**config.mk**
```make
export PLATFORM = asap7
export DESIGN_NAME = spike_rate_decoder
export DESIGN_NICKNAME = d
export VERILOG_FILES = /design/src/rtl/spike_rate_decoder.sv
export SDC_FILE = /design/constraint.sdc
export NUM_CORES = 1
export LEC_CHECK = 0
export BUFFER_PORTS_ARGS = -buffer_cell BUFx2_ASAP7_75t_R
export CORE_AREA = 0.8 0.8 9 9.2
export CORNER = BC
export DETAILED_ROUTE_END_ITERATION = 10
export DIE_AREA = 0 0 9.8 10
export SYNTH_ARGS = -nofsm -noshare
export SYNTH_HDL_FRONTEND = slang
export SYNTH_SLANG_ARGS = --single-unit
```
**constraint.sdc**
```tcl
# times in ps, capacitances in fF
create_clock -name clk -period 230 [get_ports clk]
set_clock_uncertainty 10 [all_clocks]
set_input_delay 11.5 -clock clk [delete_from_list [all_inputs] [get_ports clk]]
set_output_delay 11.5 -clock clk [all_outputs]
set_load 0.5 [all_outputs]
```
**src/rtl/spike_rate_decoder.sv**
```systemverilog
// Counts spikes over a 2^WINDOW_LOG2-cycle window and converts the count to an intensity value.
// Optional first-spike-time outputs are enabled with SPIKE_DECODER_FIRST_SPIKE_EN.
module spike_rate_decoder #(
   parameter int unsigned WIDTH       = 16,
   parameter int unsigned WINDOW_LOG2 = 8
) (
   input  logic                   clk,
   input  logic                   rst,
   input  logic                   start,
   input  logic                   spike_in,
   output logic                   busy,
   output logic                   out_valid,
   input  logic                   out_ready,
   output logic [WIDTH-1:0]       out_value,
   output logic [WINDOW_LOG2:0]   out_count,
   output logic                   overrun,
   input  logic                   overrun_clr
`ifdef SPIKE_DECODER_FIRST_SPIKE_EN
   ,
   output logic [WINDOW_LOG2-1:0] first_spike_time,
   output logic                   no_spike
`endif
);

   localparam int unsigned SHIFT = WIDTH - WINDOW_LOG2;

   typedef enum logic [0:0] {StIdle, StCount} state_e;

   state_e                 state_q, state_d;
   logic [WINDOW_LOG2:0]   cyc_q, cyc_d;
   logic [WINDOW_LOG2:0]   spk_q, spk_d;
   logic                   window_end;
   logic                   load;
   logic                   valid_q, valid_d;
   logic [WIDTH-1:0]       value_q, value_d;
   logic [WINDOW_LOG2:0]   count_q, count_d;
   logic                   overrun_q, overrun_d;
   logic [WIDTH-1:0]       conv_value;

   // Cycle counter runs 0..N-1 while sampling; reaching N (MSB set) marks the result cycle.
   always_comb begin
      state_d    = state_q;
      cyc_d      = cyc_q;
      spk_d      = spk_q;
      window_end = 1'b0;
      unique case (state_q)
         StIdle: begin
            if (start) begin
               state_d = StCount;
               cyc_d   = '0;
               spk_d   = '0;
            end
         end
         StCount: begin
            if (cyc_q[WINDOW_LOG2]) begin
               state_d    = StIdle;
               window_end = 1'b1;
            end else begin
               cyc_d = cyc_q + 1'b1;
               spk_d = spk_q + (WINDOW_LOG2 + 1)'(spike_in);
            end
         end
         default: state_d = StIdle;
      endcase
   end

   always_ff @(posedge clk or posedge rst) begin
      if (rst) begin
         state_q <= StIdle;
         cyc_q   <= '0;
         spk_q   <= '0;
      end else begin
         state_q <= state_d;
         cyc_q   <= cyc_d;
         spk_q   <= spk_d;
      end
   end

   // A full window (count == N) saturates instead of wrapping to zero.
   always_comb begin
      if (spk_q[WINDOW_LOG2]) begin
         conv_value = '1;
      end else begin
         conv_value = WIDTH'(spk_q[WINDOW_LOG2-1:0]) << SHIFT;
      end
   end

   assign load = window_end && (!valid_q || out_ready);

   always_comb begin
      valid_d   = valid_q;
      value_d   = value_q;
      count_d   = count_q;
      overrun_d = overrun_q;
      if (valid_q && out_ready) begin
         valid_d = 1'b0;
      end
      if (load) begin
         valid_d = 1'b1;
         value_d = conv_value;
         count_d = spk_q;
      end
      if (overrun_clr) begin
         overrun_d = 1'b0;
      end
      if (window_end && valid_q && !out_ready) begin
         overrun_d = 1'b1;
      end
   end

   always_ff @(posedge clk or posedge rst) begin
      if (rst) begin
         valid_q   <= 1'b0;
         value_q   <= '0;
         count_q   <= '0;
         overrun_q <= 1'b0;
      end else begin
         valid_q   <= valid_d;
         value_q   <= value_d;
         count_q   <= count_d;
         overrun_q <= overrun_d;
      end
   end

   assign busy      = (state_q == StCount);
   assign out_valid = valid_q;
   assign out_value = value_q;
   assign out_count = count_q;
   assign overrun   = overrun_q;

`ifdef SPIKE_DECODER_FIRST_SPIKE_EN
   logic [WINDOW_LOG2-1:0] fst_q, fst_d;
   logic                   seen_q, seen_d;
   logic [WINDOW_LOG2-1:0] fst_out_q, fst_out_d;
   logic                   no_spike_q, no_spike_d;

   always_comb begin
      fst_d      = fst_q;
      seen_d     = seen_q;
      fst_out_d  = fst_out_q;
      no_spike_d = no_spike_q;
      if (state_q == StIdle && start) begin
         fst_d  = '1;
         seen_d = 1'b0;
      end else if (state_q == StCount && !cyc_q[WINDOW_LOG2] && spike_in && !seen_q) begin
         fst_d  = cyc_q[WINDOW_LOG2-1:0];
         seen_d = 1'b1;
      end
      if (load) begin
         fst_out_d  = fst_q;
         no_spike_d = !seen_q;
      end
   end

   always_ff @(posedge clk or posedge rst) begin
      if (rst) begin
         fst_q      <= '0;
         seen_q     <= 1'b0;
         fst_out_q  <= '0;
         no_spike_q <= 1'b0;
      end else begin
         fst_q      <= fst_d;
         seen_q     <= seen_d;
         fst_out_q  <= fst_out_d;
         no_spike_q <= no_spike_d;
      end
   end

   assign first_spike_time = fst_out_q;
   assign no_spike         = no_spike_q;
`endif

endmodule

```
# == After elaboration in Yosys (flattened, before gate mapping) ==
# Index checks and enable logic that the tools add are counted.
# word_totals
elab_cells,38
output_inout_bits,28
reg_bits,46
input_bits,6
# op_classes
eq_ne,2
mux,15
reduce_logical,10
add_sub_neg,2
n_bitwise,1
# ops
op,n
9-bit one-hot mux with 2 select lines,2
9-bit 2-to-1 mux,3
16-bit 2-to-1 mux,1
9-bit by 1-bit adder with 9-bit output,1
9-bit by 1-bit adder with 9-bit output (second input constant),1
1-bit 2-to-1 mux,8
1-bit logical AND,4
2-bit != test (second input constant),2
2-bit nonzero test,2
1-bit zero test,2
1-bit one-hot mux with 2 select lines,1
2-bit AND reduction,1
1-bit logical OR,1
1-bit inverter,1

# == Longest topological paths before layout ==
# depth
depth_word,5
depth_mapped,7
ltp_nobuf,4

# == Worst setup path before layout ==
# No wires, ideal clock.
# synth_timing
path_type,reg2reg
from,register spk_q[0]
to,register spk_q[6]
arrival_ps,151.0
path_stages_with_launch,6
setup_ps,15.2
period_less_slack_ps,176.2
path_slack_ps,53.8
cell_sequence,DFFASRHQNx1 -> BUFx6f -> OR2x2 -> OR5x1 -> OR4x1 -> AOI22x1
# synth_via
elab_chain_cells,3
# synth_rtl
item,line,source
from (decl),31,"logic [WINDOW_LOG2:0] spk_q, spk_d;"
from (signal assigned),75,spk_q <= spk_d;
9-bit by 1-bit adder with 9-bit output,60,spk_d = spk_q + (WINDOW_LOG2 + 1)'(spike_in);
9-bit 2-to-1 mux,55,if (cyc_q[WINDOW_LOG2]) begin
9-bit one-hot mux with 2 select lines,46,unique case (state_q)
# Every way passes these cells. The select of a mux whose other input is x is not followed.
# A chain may end at the register's enable or synchronous reset.

# == Final worst setup path ==
# layout_timing
from,"register state_q, in the netlist busy"
to,"register count_q[3], in the netlist out_count[3]"
# layout_via
elab_chain_cells,2
# layout_rtl
item,line,source
from (decl),29,"state_e state_q, state_d;"
from (signal assigned),69,state_q <= StIdle;
from (signal assigned),73,state_q <= state_d;
1-bit 2-to-1 mux,46,
1-bit logical AND,88,assign load = window_end && (!valid_q || out_ready);
to (signal assigned),120,count_q <= count_d;
to (decl),36,"logic [WINDOW_LOG2:0] count_q, count_d;"
# Every way passes these cells.

==> out/results.ini <==
[outcome]
outcome=finished clean

[routing]
m3_length_um=254
drt_first_pass_iters=2
ant_nets=0
m2_length_um=185
wl_per_cell_um=1.43
drc_errors=0
m4_length_um=31
drt_iter0_drc=29
totalWireLength_um=484
vias=1932
routed_via_density=5.72

[clock_network]
cts_setup_buffers=0
cts_tree=done
htreeDepth=2
clk_pin_slew_ps=27
cts_buffer_depth=2
cts_sinks=38
numCtsBuffers=5
clock_latency_ps=39
cts_hold_buf=12
cts_root_buffer=BUFx2
cts_resized=0

[worst_setup_path]
r2r_cells=4
cp_max_fo=26
cp-end-kind=register
worstPathArrival_ps=217
cp_slowest_stage_delay_ps=73
critPathSlowestCell=DFFASRHQNx1
startpoint_type=register
critical_path_buf_inv_count=0
r2r-end=out_count[3]
crit_type=register to register
r2r-start=busy
crit_family=flip-flops
cp_common_cell=OA21x2
cp_data_required_time_ps=246
crit_chain=NOR2x1 -> OA21x2 -> NAND2x1 -> OA21x2
rrSetupSlack_ps=30

[finish]
syn_to_final_growth_pct=22.5
final_common_cell=BUFx2
final_cell_mix=BUFx2, DFFASRHQNx1, TIEHIx1
drive_above_1_share_pct=30.1
diodes=0
fin_nets=281

[timing]
max_freq_mhz=4990
hold_violations=0
finalCriticalPeriod_ps=200
slew_violations=0
setup_tns_ps=0
slew_headroom_pct=73.5
rsz0062_at_grt=false
fin_crit_sh_pct=87.1
fin_ws_ps=29.6
setup_violations=0
tightest_slew_ps=84.7

[grt]
grt_pass1_wl_um=851
grt_usage_pct=6.67
overflow=0
grt_max_degree=39
grt_pass1_vias=1884

[hold_path]
hold_path.class=input pin to register
hold_end=spk_q[4]
hold_depth=4
min_from=start

[placed_design]
place.gp.congestion=0.518
portBuffers=33
dp_hpwl_um=354
dp_slack_ps=35.8

[power_and_ir_drop]
leakagePower_nw=15.9
power-per-cell-area_nw_per_um2=28500
vdd_drop_max_mv=4.75

[yosys]
synth_seq_cells=38
ys_types=29
syn_inst=201
synth.avg_cell_area_um2=0.141
yosys_warnings=1
ys_seq_area_share_pct=51.0
netlist_area_um2=28.3

[floorplanning]
dieHeight_um=10
ioPinCount=34
floorplan.initialDensity_pct=41.4
coreArea_um2=68.2
row_count=31
die_w_um=9.80
dieArea_um2=98.0

[flow_run]
drv_cap=0

==> flip-flops by register name, indices dropped and copies added (netlist names) <==
| signal | cells |
|---|---|
| busy | 1 |
| cyc_q | 9 |
| out_count | 8 |
| out_valid | 1 |
| out_value | 9 |
| overrun | 1 |
| spk_q | 9 |
==> final cells by class <==
cell class | count | area [um2]
Clock inverter | 1 | 0.0875
Fill cell | 388 | 33.6
Tap cell | 62 | 1.81
Clock buffer | 7 | 0.773
Multi-Input combinational cell | 107 | 10.6
Tie cell | 38 | 1.66
Timing Repair Buffer | 50 | 3.72
Inverter | 35 | 1.55
Sequential cell | 38 | 14.4
==> worst min-delay path: stages <==
cell     delay (ps)
BUFx2            10
BUFx2            13
NAND2x1          16
AND3x1           16
==> metal layers <==
metal	track usage, %	up-vias	part of all wire [%]
M1	-	755	-
M2	14.1	1084	38
M3	14.2	76	52
M4	2.18	17	6.4
M5	1.96	0	2.7
M6	0	0	0
M7	0	-	0
==> worst max path at each step <==
stage | cells past startpoint | from | to | slack (ps)
final | 4 | busy | out_count[3] | 30
after detailed placement | 4 | busy | spk_q[3] | 36
after global routing | 4 | busy | out_value[13] | 22
after CTS | 4 | busy | out_value[15] | 32
after floorplan | 5 | spk_q[0] | spk_q[6] | 54
after global placement | 4 | busy | spk_q[3] | 37
==> kinds of logic (layout without fill, tap and decap cells) <==
group | after synthesis | count (layout) | share of synthesized area, %
buffers and inverters | 55 | 93 | 11.3
AO/OA/AOI/OAI | 43 | 43 | 16.8
AND/OR/NAND/NOR | 64 | 64 | 20.8
other | 1 | 38 | 0.155
flip-flops | 38 | 38 | 51.0
==> synth_stat cells <==
cell / number / area [um2]
BUFx6f: 2 / 0.292
BUFx3: 3 / 0.262
AOI21x1: 8 / 0.933
NOR2x1: 10 / 0.875
BUFx2: 15 / 1.09
INVx2: 1 / 0.0583
OR3x1: 5 / 0.437
DFFASRHQNx1: 38 / 14.4
NAND2x1: 13 / 1.14
AND4x1: 2 / 0.204
AOI211x1: 1 / 0.175
OA21x2: 12 / 1.22
AND2x2: 4 / 0.350
AOI22x1: 1 / 0.146
OR4x2: 1 / 0.117
OR2x2: 3 / 0.262
OR3x4: 1 / 0.131
AO21x2: 1 / 0.102
AO31x2: 1 / 0.233
OR4x1: 5 / 0.510
OA211x2: 1 / 0.117
AND3x1: 16 / 1.40
INVx1: 34 / 1.49
OAI21x1: 7 / 0.816
AO21x1: 10 / 0.875
TIEHIx1: 1 / 0.0437
AO32x1: 1 / 0.117
AND5x1: 1 / 0.117
OR5x1: 3 / 0.350
==> through the flow <==
step	cell area, um2	std cells	power, mW	hold slack, ps	util [%]
6_report	34.6	338	0.988	3.73	50.7
2_1_floorplan	29.9	238	0.738	6.50	-
3_5_place_dp	32.9	318	0.829	19.1	48.2
5_1_grt	34.6	338	1.03	2.34	50.7
4_1_cts	34.6	338	0.995	1.36	50.7
3_3_place_gp	32.9	318	0.824	18.8	48.2
==> power breakdown <==
group	switching (mW)	internal, mW	total (mW)
registers	0.0794	0.358	0.438
clock network	0.0852	0.0811	0.166
logic	0.168	0.215	0.384
Power figures use the tool's default switching activity.
